===== src/rtl/keypad_entry_display_if.sv =====
`timescale 1ns/1ps
// keypad_entry_display_if
// Pin-level bundle between the keypad/display pins and keypad_entry_display.
//   filas_raw  : raw keypad rows (pulled up, low = pressed on driven column)
//   columnas   : column drive, exactly one bit low
//   d          : 7-segment pattern {g..a}, active-high
//   a          : digit enables, one-hot active-low
//   key_valid  : one-cycle pulse on an accepted key
//   key_code   : last accepted key, row*COLS+col
//   digits     : digit buffer, digit 0 (newest) in bits [3:0]
// Modports:
//   master : the keypad/display block, which drives columns, display and key outputs
//   slave  : the pin side, which drives the raw rows
interface keypad_entry_display_if #(
    parameter int ROWS       = 4,
    parameter int COLS       = 4,
    parameter int NUM_DIGITS = 3
);
    logic [ROWS-1:0]         filas_raw;
    logic [COLS-1:0]         columnas;
    logic [6:0]              d;
    logic [NUM_DIGITS-1:0]   a;
    logic                    key_valid;
    logic [3:0]              key_code;
    logic [4*NUM_DIGITS-1:0] digits;

    modport master (
        input  filas_raw,
        output columnas, d, a, key_valid, key_code, digits
    );

    modport slave (
        output filas_raw,
        input  columnas, d, a, key_valid, key_code, digits
    );
endinterface


===== src/rtl/keypad_entry_display.sv =====
`timescale 1ns/1ps
// keypad_entry_display
// Scans a ROWS x COLS matrix keypad, synchronises and debounces the rows,
// encodes one key per press, shifts accepted keys into a NUM_DIGITS-deep
// digit buffer and time-multiplexes that buffer onto a 7-segment bus.
// Ports:
//   clk  : system clock
//   rst  : asynchronous active-high reset
//   bus  : keypad_entry_display_if.master (rows in; columns, segments,
//          digit enables, key_valid/key_code and digit buffer out)
// Parameter limits: ROWS*COLS <= 16, NUM_DIGITS >= 1, SCAN_DIV >= 3.
// Optional feature macro: BLANK_UNENTERED_EN
//   When defined, digits that have not yet received a key show blank
//   segments; the digits bus itself is unaffected.
module keypad_entry_display #(
    parameter int ROWS            = 4,
    parameter int COLS            = 4,
    parameter int NUM_DIGITS      = 3,
    parameter int SCAN_DIV        = 2700,
    parameter int DEBOUNCE_CYCLES = 270000,
    parameter int REFRESH_DIV     = 27000
) (
    input  logic                         clk,
    input  logic                         rst,
    keypad_entry_display_if.master       bus
);

    localparam int CW = (COLS > 1) ? $clog2(COLS) : 1;
    localparam int SW = $clog2(SCAN_DIV);
    localparam int DW = $clog2(DEBOUNCE_CYCLES + 1);
    localparam int RW = (REFRESH_DIV > 1) ? $clog2(REFRESH_DIV) : 1;
    localparam int IW = (NUM_DIGITS > 1) ? $clog2(NUM_DIGITS) : 1;
    localparam int EW = $clog2(NUM_DIGITS + 1);

    typedef enum logic [1:0] {
        SCAN     = 2'd0,
        DEBOUNCE = 2'd1,
        HELD     = 2'd2,
        RELEASE  = 2'd3
    } state_t;

    function automatic logic [6:0] hex_to_seg(input logic [3:0] v);
        logic [6:0] s;
        case (v)
            4'h0: s = 7'h3F;
            4'h1: s = 7'h06;
            4'h2: s = 7'h5B;
            4'h3: s = 7'h4F;
            4'h4: s = 7'h66;
            4'h5: s = 7'h6D;
            4'h6: s = 7'h7D;
            4'h7: s = 7'h07;
            4'h8: s = 7'h7F;
            4'h9: s = 7'h6F;
            4'hA: s = 7'h77;
            4'hB: s = 7'h7C;
            4'hC: s = 7'h39;
            4'hD: s = 7'h5E;
            4'hE: s = 7'h79;
            default: s = 7'h71;
        endcase
        return s;
    endfunction

    logic [ROWS-1:0] fs_meta, fs;
    state_t          state, state_next;
    logic [SW-1:0]   scan_cnt, scan_next;
    logic [CW-1:0]   col_idx, col_next, col_inc;
    logic [DW-1:0]   deb_cnt, deb_next;
    logic [ROWS-1:0] pat, pat_next;
    logic [3:0]      pend_code, code_next, code_calc;
    logic            accept;
    int              row_sel;

    logic [3:0]      digit_buf [NUM_DIGITS];
    logic            key_valid_q;
    logic [3:0]      key_code_q;

    logic [RW-1:0]   ref_cnt;
    logic [IW-1:0]   dig_idx;
    logic [NUM_DIGITS-1:0] a_q, a_calc;
    logic [6:0]      d_q, d_calc;
    logic            blank;
    logic [COLS-1:0] col_drive;
    logic [4*NUM_DIGITS-1:0] digits_flat;

    // Two-flop synchroniser; idle keypad reads all-ones.
    always_ff @(posedge clk or posedge rst) begin
        if (rst) begin
            fs_meta <= '1;
            fs      <= '1;
        end else begin
            fs_meta <= bus.filas_raw;
            fs      <= fs_meta;
        end
    end

    // Key code of the lowest-index low row on the currently driven column.
    always_comb begin
        row_sel = 0;
        for (int r = ROWS - 1; r >= 0; r--) begin
            if (!fs[r]) row_sel = r;
        end
        code_calc = 4'(row_sel * COLS) + 4'(col_idx);
        col_inc   = (col_idx == CW'(COLS - 1)) ? '0 : col_idx + 1'b1;
    end

    // Keypad FSM next-state: scan columns, debounce the latched row pattern,
    // wait for release, then debounce the release before scanning again.
    always_comb begin
        state_next = state;
        scan_next  = scan_cnt;
        col_next   = col_idx;
        deb_next   = deb_cnt;
        pat_next   = pat;
        code_next  = pend_code;
        accept     = 1'b0;
        case (state)
            SCAN: begin
                if (scan_cnt == SW'(SCAN_DIV - 1)) begin
                    scan_next = '0;
                    if (fs != '1) begin
                        pat_next   = fs;
                        code_next  = code_calc;
                        deb_next   = '0;
                        state_next = DEBOUNCE;
                    end else begin
                        col_next = col_inc;
                    end
                end else begin
                    scan_next = scan_cnt + 1'b1;
                end
            end
            DEBOUNCE: begin
                if (fs != pat) begin
                    deb_next   = '0;
                    scan_next  = '0;
                    col_next   = col_inc;
                    state_next = SCAN;
                end else if (deb_cnt == DW'(DEBOUNCE_CYCLES - 1)) begin
                    deb_next   = '0;
                    accept     = 1'b1;
                    state_next = HELD;
                end else begin
                    deb_next = deb_cnt + 1'b1;
                end
            end
            HELD: begin
                if (fs == '1) begin
                    deb_next   = '0;
                    state_next = RELEASE;
                end
            end
            RELEASE: begin
                if (fs != '1) begin
                    deb_next   = '0;
                    state_next = HELD;
                end else if (deb_cnt == DW'(DEBOUNCE_CYCLES - 1)) begin
                    deb_next   = '0;
                    scan_next  = '0;
                    col_next   = '0;
                    state_next = SCAN;
                end else begin
                    deb_next = deb_cnt + 1'b1;
                end
            end
            default: state_next = SCAN;
        endcase
    end

    // Keypad FSM registers, key outputs and the digit shift buffer.
    always_ff @(posedge clk or posedge rst) begin
        if (rst) begin
            state       <= SCAN;
            scan_cnt    <= '0;
            col_idx     <= '0;
            deb_cnt     <= '0;
            pat         <= '1;
            pend_code   <= '0;
            key_valid_q <= 1'b0;
            key_code_q  <= '0;
            for (int i = 0; i < NUM_DIGITS; i++) digit_buf[i] <= '0;
        end else begin
            state       <= state_next;
            scan_cnt    <= scan_next;
            col_idx     <= col_next;
            deb_cnt     <= deb_next;
            pat         <= pat_next;
            pend_code   <= code_next;
            key_valid_q <= accept;
            if (accept) begin
                key_code_q <= pend_code;
                for (int i = NUM_DIGITS - 1; i > 0; i--) digit_buf[i] <= digit_buf[i-1];
                digit_buf[0] <= pend_code;
            end
        end
    end

`ifdef BLANK_UNENTERED_EN
    logic [EW-1:0] entry_cnt;

    // Number of digits that have received a key, saturating at NUM_DIGITS.
    always_ff @(posedge clk or posedge rst) begin
        if (rst) begin
            entry_cnt <= '0;
        end else if (accept && entry_cnt != EW'(NUM_DIGITS)) begin
            entry_cnt <= entry_cnt + 1'b1;
        end
    end

    assign blank = (EW'(dig_idx) >= entry_cnt);
`else
    assign blank = 1'b0;
`endif

    // Segment and enable values for the currently indexed digit.
    always_comb begin
        for (int i = 0; i < NUM_DIGITS; i++) a_calc[i] = (dig_idx != IW'(i));
        d_calc = blank ? 7'b0000000 : hex_to_seg(digit_buf[dig_idx]);
    end

    // Display refresh: a and d are both registered from the same index so
    // they switch on the same edge and no digit shows its neighbour's segments.
    always_ff @(posedge clk or posedge rst) begin
        if (rst) begin
            ref_cnt <= '0;
            dig_idx <= '0;
            a_q     <= {{(NUM_DIGITS-1){1'b1}}, 1'b0};
`ifdef BLANK_UNENTERED_EN
            d_q     <= 7'b0000000;
`else
            d_q     <= 7'h3F;
`endif
        end else begin
            a_q <= a_calc;
            d_q <= d_calc;
            if (ref_cnt == RW'(REFRESH_DIV - 1)) begin
                ref_cnt <= '0;
                dig_idx <= (dig_idx == IW'(NUM_DIGITS - 1)) ? '0 : dig_idx + 1'b1;
            end else begin
                ref_cnt <= ref_cnt + 1'b1;
            end
        end
    end

    // Column drive and flattened digit buffer.
    always_comb begin
        for (int c = 0; c < COLS; c++) col_drive[c] = (col_idx != CW'(c));
        for (int i = 0; i < NUM_DIGITS; i++) digits_flat[i*4 +: 4] = digit_buf[i];
    end

    assign bus.columnas  = col_drive;
    assign bus.a         = a_q;
    assign bus.d         = d_q;
    assign bus.key_valid = key_valid_q;
    assign bus.key_code  = key_code_q;
    assign bus.digits    = digits_flat;

endmodule


===== src/flat_wrapper.sv =====
// flat-port wrapper written by rule: the top's interface ports become plain ports
module keypad_entry_display_flat 
#(
    parameter int ROWS            = 4,
    parameter int COLS            = 4,
    parameter int NUM_DIGITS      = 3,
    parameter int SCAN_DIV        = 2700,
    parameter int DEBOUNCE_CYCLES = 270000,
    parameter int REFRESH_DIV     = 27000
)
  (clk, rst, bus_filas_raw, bus_columnas, bus_d, bus_a, bus_key_valid, bus_key_code, bus_digits);
  keypad_entry_display_if #(.ROWS(ROWS), .COLS(COLS), .NUM_DIGITS(NUM_DIGITS)) bus_i ();
  input  logic clk;
  input  logic rst;
  input wire logic [$bits(bus_i.filas_raw)-1:0] bus_filas_raw;
  output wire logic [$bits(bus_i.columnas)-1:0] bus_columnas;
  output wire logic [$bits(bus_i.d)-1:0] bus_d;
  output wire logic [$bits(bus_i.a)-1:0] bus_a;
  output wire logic [$bits(bus_i.key_valid)-1:0] bus_key_valid;
  output wire logic [$bits(bus_i.key_code)-1:0] bus_key_code;
  output wire logic [$bits(bus_i.digits)-1:0] bus_digits;
  assign bus_i.filas_raw = bus_filas_raw;
  assign bus_columnas = bus_i.columnas;
  assign bus_d = bus_i.d;
  assign bus_a = bus_i.a;
  assign bus_key_valid = bus_i.key_valid;
  assign bus_key_code = bus_i.key_code;
  assign bus_digits = bus_i.digits;
  keypad_entry_display #(.ROWS(ROWS), .COLS(COLS), .NUM_DIGITS(NUM_DIGITS), .SCAN_DIV(SCAN_DIV), .DEBOUNCE_CYCLES(DEBOUNCE_CYCLES), .REFRESH_DIV(REFRESH_DIV)) u_core (.clk(clk), .rst(rst), .bus(bus_i));
endmodule

===== config.mk =====
export PLATFORM = ihp-sg13g2
export DESIGN_NAME = keypad_entry_display_flat
export DESIGN_NICKNAME = d
export VERILOG_FILES = /design/src/rtl/keypad_entry_display_if.sv /design/src/rtl/keypad_entry_display.sv /design/src/flat_wrapper.sv
export SDC_FILE = /design/constraint.sdc
export NUM_CORES = 1
export LEC_CHECK = 0
export ABC_AREA = 1
export BUFFER_PORTS_ARGS = -buffer_cell sg13g2_buf_1
export CORE_ASPECT_RATIO = 1.75
export CORE_MARGIN = 22
export CORE_UTILIZATION = 43
export CTS_CLUSTER_SIZE = 7
export DETAILED_ROUTE_END_ITERATION = 8
export GPL_TIMING_DRIVEN = 0
export PLACE_DENSITY = 0.72
export SLEW_MARGIN = 20
export SYNTH_ARGS = -nofsm -noshare
export SYNTH_HDL_FRONTEND = slang
export SYNTH_SLANG_ARGS = --single-unit

===== constraint.sdc =====
create_clock -name clk -period 4.5 [get_ports clk]
set_input_delay 0.225 -clock clk [delete_from_list [all_inputs] [get_ports clk]]
set_output_delay 0.225 -clock clk [all_outputs]
set_load 0.01 [all_outputs]

==> impl.org, run 1 <==
** Outcome
- Run status :: finished with violations
- Failing checks :: fanout limit

** STA
- Setup repair after global routing left no endpoint under its margin.
- The max-slew violation total from the final report was 0.
- Setup Total Neg Slack :: 0 ns
- In the post-route analysis, the smallest setup slack over all paths is ~2.6 ns.
- Share of the clock period used by the worst path after layout :: 0.426
- The max-fanout violation count came to 1.
- Timing would allow up to about 0.52 GHz.
- Number of failing hold endpoints at the final stage :: 0
- In this run the tightest slew margin relative to its limit is 0.872.
- The tightest hold path in the finished design has a slack of 0.0368 ns.
- Final setup vio count :: 0
- Transition at the pin with the smallest max-transition slack :: approximately 0.32 ns
- Fin crit period :: between 1.5 and 2 ns
- Clock skew on the completed layout was measured at between 0.002 and 0.003 ns.

** Floorplanning
- Area of the placeable core :: around 18000 um2
- The design received a total of 0 well taps at floorplan.
- Measured along the y axis, the die boundary spans between 200 and 250 um.
- The floorplan has 47 rows.
- Area of the die :: around 33000 um2
- Number of top-level design ports :: 37
- Effective utilization at floorplan :: 0.434
- Chip Width :: around 150 um

** Place
- Last weighted congestion value of the routability-driven placer :: 0.537
- Timing analysis after detailed placement gives a worst setup slack of 2.59 ns.
- Detailed placement ended at an HPWL of about 10000 um.
- Count of port buffers added during placement :: 36

** Synthesis
- The number of nets in the synthesized netlist is approximately 510.
- For this run, the number of Yosys warnings is 1.
- After technology mapping, the gate count stands at 501.
- The average instance in the mapped netlist occupies 15.6 um2.
- Number of distinct library cells after synthesis :: 27
- Register area share after synthesis :: 0.569
- In this run, synthesis produced a sequential element count of ~90.
- Total standard cell area after synthesis :: 7840 um2

** Critical path
- The critical path is of the reg -> reg type.
- Delay contributed by the slowest stage of the critical path :: about 0.27 ns
- Critical Path Slowest Stage Cell :: nor4_1
- Crit path DAT :: ~2.1 ns
- Crit path required time :: 4.65 ns
- Along the worst path, the maximum fanout reaches 8.
- Dominant cell type by count on the critical path :: buf_1
- Type of destination of the critical path :: flop
- Cell breakdown of the critical path :: buf_2 -> buf_1 -> nand3_1 -> nor4_1 -> nor2b_1 -> nand2_2 -> buf_1 -> inv_2 -> buf_2 -> buf_1 -> o21ai_1
- The worst setup path is launched from a flop.

** Cells and area
- Fill cell total of the finished layout :: 1015
- Final nets :: 586
- Register cell area after layout :: ~4500 um2
- Antenna fix cells :: 0
- Area grow syn2layout :: 15.5%
- Share of post-route cells with drive strength above 1 :: 0.0532
- Multi-input gate area in the final layout :: approximately 2900 um2

** Routing
- The detailed router finished its first iteration with 169 violations.
- Metal4 wire len :: approximately 500 um
- Final routed wire length divided by cell count :: ~22 um
- Detailed-routed wire length on Metal3 :: around 5300 um
- Vias :: about 3500
- Metal2 Wirelength :: around 7000 um
- Wires add up to ~13000 um.
- The detailed router used layers up to and including Metal4.
- The first TritonRoute pass finished after 4 iterations.
- Using the TritonRoute via totals, the vias-per-cell ratio works out to about 6.0.
- After detailed routing, the number of remaining DRC violations is 0.
- In this run the remaining antenna-violating nets after routing total 0.

** Clock network
- Once the clock tree was built, the resizer swapped 0 gates to a different size.
- The H-tree generated during clock tree synthesis spans 4 levels.
- The clock drives just over 90 sinks.
- Max Root-Sink Buffers :: 2
- In this run the post-CTS setup repair buffer count came out at 0.
- Worst-path clk slew :: about 0.030 ns
- Root cell of the clock tree :: buf_8
- CTS tree :: done
- Clock latency on the worst-skew pair, taken at its later pin, is a little under 0.3 ns.
- Clock tree synthesis inserted a total of 17 buffers.
- Hold buffer count at cts :: 0

** Power
- Summed over all cells, the static leakage comes to between 600 and 700 nW.
- Largest vdd supply drop :: roughly 3000 uV
- Dividing total power by cell area gives a power density of slightly above 200 nW/um2.

** Global route
- Maximum number of pins on one net before global-route repair :: 17
- Global-route usage over all layers :: 0.0573
- Antenna violations before repair :: 0
- Gr ovfl total :: 0
- Via count of the first global-routing pass :: roughly 3300
- Wire length of the first global-routing pass :: ~21000 um

** Hold path
- Hold WC Path Type :: in -> reg

** Job
- Across the run, the number of max-cap violations was 0.
[worst max-delay path, delay by kind of cell, from the launching register on]
| family | cells | cell delay [ns] |
|---|---|---|
| AND/OR/NAND/NOR | 4 | 0.69 |
| AO/OA/AOI/OAI | 1 | 0.13 |
| buffers and inverters | 6 | 0.79 |
| flip-flops | 1 | 0.17 |
[sequential cells by signal, indices dropped and copies added, names as in the netlist, 3 cells and up]
register / count
u_core.bus.d: 7
u_core.ref_cnt: 15
u_core.bus.digits: 12
u_core.fs_meta: 4
u_core.pend_code: 4
u_core.deb_cnt: 19
u_core.bus.a: 3
u_core.scan_cnt: 12
u_core.pat: 4
u_core.fs: 4
[cells in the mapped netlist]
| cell | instances | area (um2) |
|---|---|---|
| nor2b_1 | 7 | 63.5 |
| nor2_1 | 63 | 457 |
| inv_1 | 75 | 408 |
| nand3_1 | 22 | 200 |
| nand2_1 | 79 | 573 |
| dfrbpq_1 | 91 | 4460 |
| a22oi_1 | 2 | 21.7 |
| a221oi_1 | 1 | 14.5 |
| o21ai_1 | 35 | 318 |
| nor4_1 | 5 | 54.4 |
| nor2_2 | 1 | 10.9 |
| xor2_1 | 4 | 58.1 |
| xnor2_1 | 6 | 87.1 |
| buf_2 | 2 | 18.1 |
| and2_1 | 3 | 27.2 |
| nor3_2 | 4 | 65.3 |
| and3_1 | 7 | 88.9 |
| inv_2 | 1 | 7.26 |
| nand4_1 | 14 | 152 |
| nor2b_2 | 1 | 12.7 |
| nand2_2 | 4 | 43.5 |
| nand2b_2 | 1 | 14.5 |
| nor3_1 | 15 | 136 |
| mux2_1 | 5 | 90.7 |
| nand2b_1 | 10 | 90.7 |
| a21oi_1 | 31 | 281 |
| buf_1 | 12 | 87.1 |
[cells in the final DEF, fill, tap and decap left out, types with 2 or more instances in the layout]
master,count
inv_1,80
nor2_1,63
a22oi_1,2
xor2_1,4
buf_2,2
nor2b_1,7
buf_16,16
nor3_2,4
buf_1,72
and3_1,7
mux2_1,5
nand2_1,79
dfrbpq_1,91
nand2_2,4
nand2b_1,10
a21oi_1,31
nor4_1,5
nand4_1,14
o21ai_1,35
and2_1,3
nand3_1,22
nor3_1,15
xnor2_1,6
[cell families (layout without fill, tap and decap cells)]
group,Yosys count,in the layout,synth area share
multiplexers,5,5,0.0116
buffers and inverters,90,172,0.0664
AND/OR/NAND/NOR,236,236,0.254
flip-flops,91,91,0.569
XOR/XNOR,10,10,0.0185
AO/OA/AOI/OAI,69,69,0.0810
[final timing paths]
check | end | slack [ns] | from | cells past startpoint
max | u_core.scan_cnt[2] | 2.58 | u_core.state[0] | 11
min in group asynchronous | u_core.bus.key_valid | 0.48 | rst | 4
max reg2reg | u_core.scan_cnt[2] | 2.58 | u_core.state[0] | 11
min | u_core.fs_meta[3] | 0.04 | bus_filas_raw[3] | 2
max in group asynchronous | u_core.scan_cnt[4] | 3.40 | rst | 6
min reg2reg | u_core.fs[1] | 0.19 | u_core.fs_meta[1] | 0
[layout make-up]
type                       count  area share
clock buffer                  17      0.0828
clock inverter                 5     0.00301
timing repair buffer          60      0.0481
inverter                      76      0.0459
sequential                    91       0.492
multi-input combinational    320       0.316
buffer                        14      0.0116
[power by group]
group	switching [mW]	total (mW)	internal, mW
Clock	0.236	0.771	0.535
Combinational	0.0137	0.0177	0.00395
Sequential	0.00127	1.09	1.09
[metal layers]
layer / track usage / vias up
Metal4: 0.00233 / 0
Metal1: - / 1857
Metal3: 0.0801 / 80
Metal2: 0.157 / 1562
Metal5: 0 / -
[stage by stage]
stage | cells | total power [mW] | instance area, um2 | util
after floorplan | 501 | 1.11 | 7840 | -
after global placement | 537 | 1.12 | 8100 | 0.448
after detailed placement | 561 | 1.12 | 8280 | 0.458
after CTS | 583 | 1.89 | 9050 | 0.501
after global routing | 583 | 1.92 | 9050 | 0.501
final | 583 | 1.88 | 9050 | 0.501
Power figures use the tool's default switching activity.
==> run 2, diff against run 1 <==
- PLACE_DENSITY: 0.72 -> 0.75
- clock period: 4.5 -> 1.7 ns (I/O delays scaled with it)
==> impl.org, run 2 (synthesis results as in run 1) <==
** Outcome
- Run status :: finished with violations
- The final reports fail on fanout limit.

** Critical path
- Critical Path Slowest Stage Cell :: nor4_2
- The number of buffer and inverter instances along the worst setup path is 5 (-1).
- The worst setup path is launched from a flop.
- Family with the most delay on the worst path :: buffers and inverters
- The peak fanout along the critical path was 8 (unchanged).
- Cell breakdown of the critical path :: buf_2 -> buf_2 -> nand3_1 -> nor4_2 -> buf_1 -> nand2_1 -> buf_1 -> buf_1 -> mux2_1
- The signal arrival time at the worst endpoint was 1.75 ns (-0.32 ns).
- The required time of the critical path is 1.88 ns (-2.77 ns).
- Type of destination of the critical path :: flop
- Class of the most critical setup path :: reg -> reg
- Delay contributed by the slowest stage of the critical path :: 0.18 ns (-0.09 ns)
- Dominant cell type by count on the critical path :: buf_1

** Floorplanning
- Effective utilization at floorplan :: 0.434 (unchanged)
- The die width came to 146 um (unchanged).
- The chip height came to 223 um (unchanged).
- Area of the placeable core :: 18100 um2 (unchanged)
- Inserted tap cell count :: 0 (unchanged)
- The floorplan die area was 32500 um2 (unchanged).
- Count of standard-cell rows :: 47 (unchanged)
- The total I/O pin count came to 37 (unchanged).

** Power
- Clock group share of total power :: 0.411 (about the same)
- Leakage power :: 607 nW (-0.88%)
- Register share of total power :: 0.579 (about the same)
- Share of total power in combinational logic :: 0.011 (+0.002)
- Switching share of total power :: 0.134 (+0.000791)
- The net switching power of the design came to 0.670 mW (+170%).
- Largest vdd supply drop :: 11500 uV (+290%)
- P_int :: 4.31 mW (+170%)
- Power density over the cells :: 539 nW/um2 (+160%)

** Cells and area
- The area growth from synthesis to layout is 17.9%.
- Final nets :: 597 (+1.9%)
- Fill cell total of the finished layout :: 1000 (-1.5%)
- The final design area excluding fillers was 9240 um2 (+2.1%).
- The largest registers in the layout are u_core.deb_cnt (19), u_core.ref_cnt (15).
- Flip-flop count of the largest register after layout :: 19 (unchanged)
- u_core.deb_cnt holds more flip-flops than any other register.
- Leaving out fill and tap cells, the most frequent cells in the layout are 91 x dfrbpq_1, 78 x inv_1, 78 x nand2_1.
- Share of post-route cells with drive strength above 1 :: 0.0758 (+0.0226)
- Multi-input gate area in the final layout :: 2900 um2 (+1.2%)
- Commonest non-fill, non-tap cell in the layout :: dfrbpq_1
- The count of inserted antenna diode cells is 0 (unchanged).
- The sequential standard cell area was 4460 um2 (unchanged).
- The final core utilization is 0.511 (+0.0104).

** Place
- HPWL after detailed placement :: 10400 um (+2.3%)
- The final RePlAce weighted congestion is 0.533 (-0.89%).
- Instance area after placement :: 8280 um2 (about the same)
- The total of buffers placed on input and output ports came to 36 (unchanged).

** STA
- Number of failing hold endpoints at the final stage :: 0 (unchanged)
- The slew at the pin closest to its max-slew limit was 0.283 ns (-0.0392 ns).
- RSZ-0062 raised after global routing :: false
- The max-fanout violation count came to 1 (unchanged).
- The max-slew violation total from the final report came to 0 (unchanged).
- The tightest slew margin relative to the limit came to 0.887 (+0.0156).
- Worst Skew :: 0.00415 ns (+0.00124 ns)
- The top achievable clock speed came to 0.638 GHz (+22%).
- The clock period minus worst slack is 1.57 ns (-0.350 ns).
- Fin Hold WS :: 0.191 ns (+0.154 ns)
- Share of the clock period used by the worst path after layout :: 0.922 (+0.496)
- Final setup vio count :: 0 (unchanged)

** Clock network
- Worst-path clk slew :: 0.03 ns (about the same)
- The TritonCTS buffer count came to 17 (unchanged).
- TritonCTS built the clock tree.
- The number of H-tree levels was 4 (unchanged).
- Root cell of the clock tree :: buf_8
- Max Root-Sink Buffers :: 2 (unchanged)
- The insertion delay of the later-clocked pin in the worst-skew pair is 0.30 ns (about the same).
- The CTS sink count is 91 (unchanged).

** Hold path
- Hold WC Path Type :: reg -> reg

** Routing
- The amount of wire on Metal3 after detailed routing is 5300 um (-0.24%).
- The via density per instance came to 6.03 (+0.50%).
- The final wirelength came to 13300 um (+2.6%).
- Metal4 wire len :: 541 um (+7.8%)
- The number of design rule violations left after detail routing came to 0 (unchanged).
- Number of detailed-routing iterations run before antenna repair :: 4 (unchanged)
- The post-detailed-route count of antenna-violating nets was 0 (unchanged).
- Metal2 Wirelength :: 7490 um (+4.3%)
- The routed length per instance is 22.4 um (+0.70%).
- The via count is 3583 (+2.4%).
- Violation count after the first detailed-route iteration :: 235 (+39%)

** Global route
- Global-route usage over all layers :: 0.0589 (+0.00168)
- The pin count of the biggest net entering global routing is 17 (unchanged).
- Gr ovfl total :: 0 (unchanged)
- Via count of the first global-routing pass :: 3378 (+1.7%)
- Antenna violations before repair :: 0 (unchanged)
- Wire length of the first global-routing pass :: 21500 um (+2.8%)

** Job
- Maximum capacitance violations :: 0 (unchanged)
## run 2: cell type report
cell class | instances | share of cell area
Clock inverter | 5 | 0.00295
Sequential cell | 91 | 0.482
Multi-Input combinational cell | 320 | 0.313
Buffer | 14 | 0.0114
Clock buffer | 17 | 0.0811
Timing Repair Buffer | 71 | 0.0634
Inverter | 76 | 0.0454
## run 2: power groups by stage
stage                     Combinational (mW)  Sequential [mW]  Clock [mW]
after floorplan                       0.0262             2.91           0
after global placement                0.0357             2.91           0
after detailed placement              0.0471             2.91           0
after CTS                             0.0530             2.88        2.08
after global routing                  0.0581             2.88        2.16
final                                 0.0526             2.88        2.05
## run 2: metal layers
layer   track usage  part of all wire
Metal3       0.0808              0.40
Metal4            0             0.041
Metal2        0.167              0.56
Metal5            0                 0
## run 2: through the flow
step                      power, mW  instances  worst slack (ns)  TNS, ns
after floorplan                2.94        501             0.392        0
after global placement         2.95        537             0.157        0
after detailed placement       2.96        561            -0.293    -1.90
after CTS                      5.02        588           0.00173        0
after global routing           5.10        594           0.00693        0
final                          4.98        594             0.132        0
## run 2: repair_timing
| item | in CTS | in global routing |
|---|---|---|
| gates resized for setup | 5 | 10 |
| setup buffers | 1 | 6 |
| pin swaps | 1 | 4 |
| hold buffers | 4 | 0 |
| endpoints found under the setup margin | 18 | 27 |
| endpoints found under the hold margin | 4 | 0 |
## run 2: worst paths after layout
path                                   start  slack [ns]                    to  cells after the start
setup / recovery             u_core.state[0]        0.13  u_core.bus.digits[3]                      9
hold / removal             u_core.fs_meta[1]        0.19          u_core.fs[1]                      0
setup reg to reg             u_core.state[0]        0.13  u_core.bus.digits[3]                      9
hold reg to reg            u_core.fs_meta[1]        0.19          u_core.fs[1]                      0
max in group asynchronous                rst        1.02    u_core.deb_cnt[17]                      5
min in group asynchronous                rst        0.30     u_core.ref_cnt[9]                      4
==> run 3, diff against run 2 <==
- ABC_CLOCK_PERIOD_IN_PS: default -> 1700
- CORE_UTILIZATION: 43 -> 30
- PLACE_DENSITY: 0.75 -> 0.58
==> impl.org, run 3 (synthesis results as in run 1) <==
** STA
- The tightest slew margin relative to the limit came to 0.898 (+0.0111).
- The number of setup violations in the final report is 0 (unchanged).
- The top achievable clock speed came to 0.637 GHz (-0.15%).
- The clock period minus worst slack was 1.57 ns (+0.00243 ns).
- The max-fanout violation count came to 1 (unchanged).
- The slew at the pin closest to its max-slew limit is 0.255 ns (-0.0279 ns).
- The fraction of the cycle the final worst path needs is 0.924 (+0.00143).
- The max-slew violation total from the final report is 0 (unchanged).
- Worst Skew :: 0.00401 ns (-0.000147 ns)
- The count of final hold-check violations came to 0 (unchanged).

** Routing
- The via density per instance was 6.01 (-0.42%).
- Number of detailed-routing iterations run before antenna repair :: 4 (unchanged)
- Final routed wire length divided by cell count :: 23.0 um (+2.7%)
- The via count is 3562 (-0.59%).
- The post-detailed-route count of antenna-violating nets was 0 (unchanged).
- The number of design rule violations left after detail routing is 0 (unchanged).
- The number of design-rule violations left by the first detailed-router iteration came to 185 (-21%).
- The final wirelength is 13700 um (+2.5%).

** Global route
- Metal2 Track Usage GR :: 0.122 (-0.0450)
- The number of antenna violations at the first check in global routing came to 0 (unchanged).
- The first-pass GRT wire length was 22600 um (+5.2%).
- The overall routing resource usage is 0.0463 (-0.0127).
- The Metal3 usage was 0.0679 (-0.0129).
- Layer with the highest usage after global routing :: Metal2
- The Metal4 track demand over resource in global routing came to 0.00289 (+0.00289).
- The via count of the first global-routing pass was 3543 (+4.9%).
- The pin count of the biggest net entering global routing is 17 (unchanged).
- The total grt overflow is 0 (unchanged).

** Clock network
- The number of buffers between clock root and the deepest sink came to 2 (unchanged).
- The CTS sink count came to 91 (unchanged).
- The TritonCTS buffer count came to 17 (unchanged).
- Clk Latency, worst-skew pair :: 0.29 ns (about the same)
- The clock transition at the registers of the reported paths is 0.03 ns (about the same).
- Number of H-tree branching levels :: 4 (unchanged)
- TritonCTS built the clock tree.
- Root cell of the clock tree :: buf_8

** Floorplanning
- Die height :: 258 um (+16%)
- The die width was 166 um (+14%).
- Area of the placeable core :: 25800 um2 (+43%)
- Number of top-level design ports :: 37 (unchanged)
- The starting density of the core is 0.304 (-0.130).
- The floorplan die area was 42900 um2 (+32%).
- The number of placement rows came to 56 (+19%).
- The tap cell count came to 0 (unchanged).

** Cells and area
- Register cell area after layout :: 4460 um2 (unchanged)
- The number of nets in the final layout came to 596 (-0.17%).
- Antenna fix cells :: 0 (unchanged)
- The library cell used most frequently in the layout, excluding fill and tap cells, is dfrbpq_1.
- The ratio of cells with drive above 1 in the final layout is 0.0809 (+0.00519).
- Finished Core Util :: 0.358 (-0.153)
- Fill cell total of the finished layout :: 1665 (+67%)
- Ranked by flip-flop count, first place goes to u_core.deb_cnt.
- Post-route insts no fill :: 593 (-0.17%)
- Top Registers :: u_core.deb_cnt (19), u_core.ref_cnt (15)
- The post-synthesis to final-layout area growth was 17.9% (unchanged).
- Multi-input gate area in the final layout :: 2900 um2 (+0.13%)
- The flip-flop count of the largest register, all copies and words added is 19 (unchanged).
- In the layout the commonest cells are 91 x dfrbpq_1, 78 x inv_1, 77 x nand2_1.

** Critical path
- Class of the most critical setup path :: reg -> reg
- STA classifies the critical path startpoint as a flop.
- Crit path DAT :: 1.73 ns (-0.02 ns)
- STA classifies the critical path endpoint as a flop.
- The peak fanout along the critical path was 8 (unchanged).
- Reg2Reg Launch Point :: u_core.deb_cnt[10]
- The required time of the critical path is 1.86 ns (-0.02 ns).
- Tracing the worst setup path back leads to its startpoint at u_core.deb_cnt[10].

** Place
- The half-perimeter wire length after detailed placement is 10700 um (+3.3%).
- The cell count after placement is 560 (-0.18%).
- The final RePlAce weighted congestion came to 0.520 (-2.4%).
- The total of buffers placed on input and output ports is 36 (unchanged).

** Outcome
- Run status :: finished with violations
- The final reports fail on fanout limit.

** Power
- The leakage component of the power was 1080 nW (+77%).
- Power density over the cells :: 540 nW/um2 (+0.16%)
- The maximum ir drop on the vdd rail is 20300 uV (+77%).

** Job
- Maximum capacitance violations :: 0 (unchanged)

** Hold path
- In this run the worst hold path is classified as reg -> reg.
- Source of the worst hold timing path :: u_core.fs_meta[1]
==> run 3: worst paths after layout <==
check	endpoint	slack, ns	cells past startpoint
max reg2reg	u_core.scan_cnt[10]	0.13	12
max in group asynchronous	u_core.bus.digits[10]	0.68	6
max	u_core.scan_cnt[10]	0.13	12
min in group asynchronous	u_core.deb_cnt[8]	0.37	4
min reg2reg	u_core.fs[1]	0.19	0
min	u_core.fs[1]	0.19	0
==> run 3: cell type report <==
type                    instances  area share
inverters                      76      0.0454
clock inverters                 5     0.00295
multi-input cells             320       0.314
repair buffers                 70      0.0630
plain buffers                  14      0.0114
flip-flops and latches         91       0.482
clock buffers                  17      0.0811
==> run 3: critical path, cell delays in order, from the launching register on <==
cell and delay [ns]:
dfrbpq_1 0.19, nand2_1 0.08, nor2b_1 0.16, nand3_1 0.15, nor3_2 0.16, nand2b_2 0.14
nand2_2 0.06, buf_4 0.11, inv_2 0.06, buf_2 0.12, buf_8 0.09, nand3_1 0.07
o21ai_1 0.05
==> run 3: where the power goes <==
| group | internal [mW] | switching [mW] |
|---|---|---|
| Combinational | 0.0151 | 0.0372 |
| Clock | 1.42 | 0.637 |
| Sequential | 2.88 | 0.00340 |
==> run 3: timing repair <==
item,4_1_cts,5_1_grt
pin swaps,0,4
hold buffers,4,0
hold endpoints to repair,4,0
setup endpoints to repair,11,31
resized for setup,5,12
setup buffers,0,7
==> run 3: layer usage <==
metal   share of wire  wire (um)
Metal2           0.56       7690
Metal3           0.40       5500
Metal4          0.034        471
Metal5              0          0
==> run 3: metrics by stage <==
stage	hold WS (ns)	instance area (um2)	setup WS [ns]	setup TNS [ns]	power, mW
2_1_floorplan	0.136	7840	0.392	0	2.94
3_3_place_gp	0.186	8100	0.0865	0	2.95
3_5_place_dp	0.186	8270	-0.237	-1.39	2.96
4_1_cts	0.194	9130	0.00669	0	5.04
5_1_grt	0.193	9240	-0.00251	-0.00300	5.13
6_report	0.192	9240	0.130	0	4.99
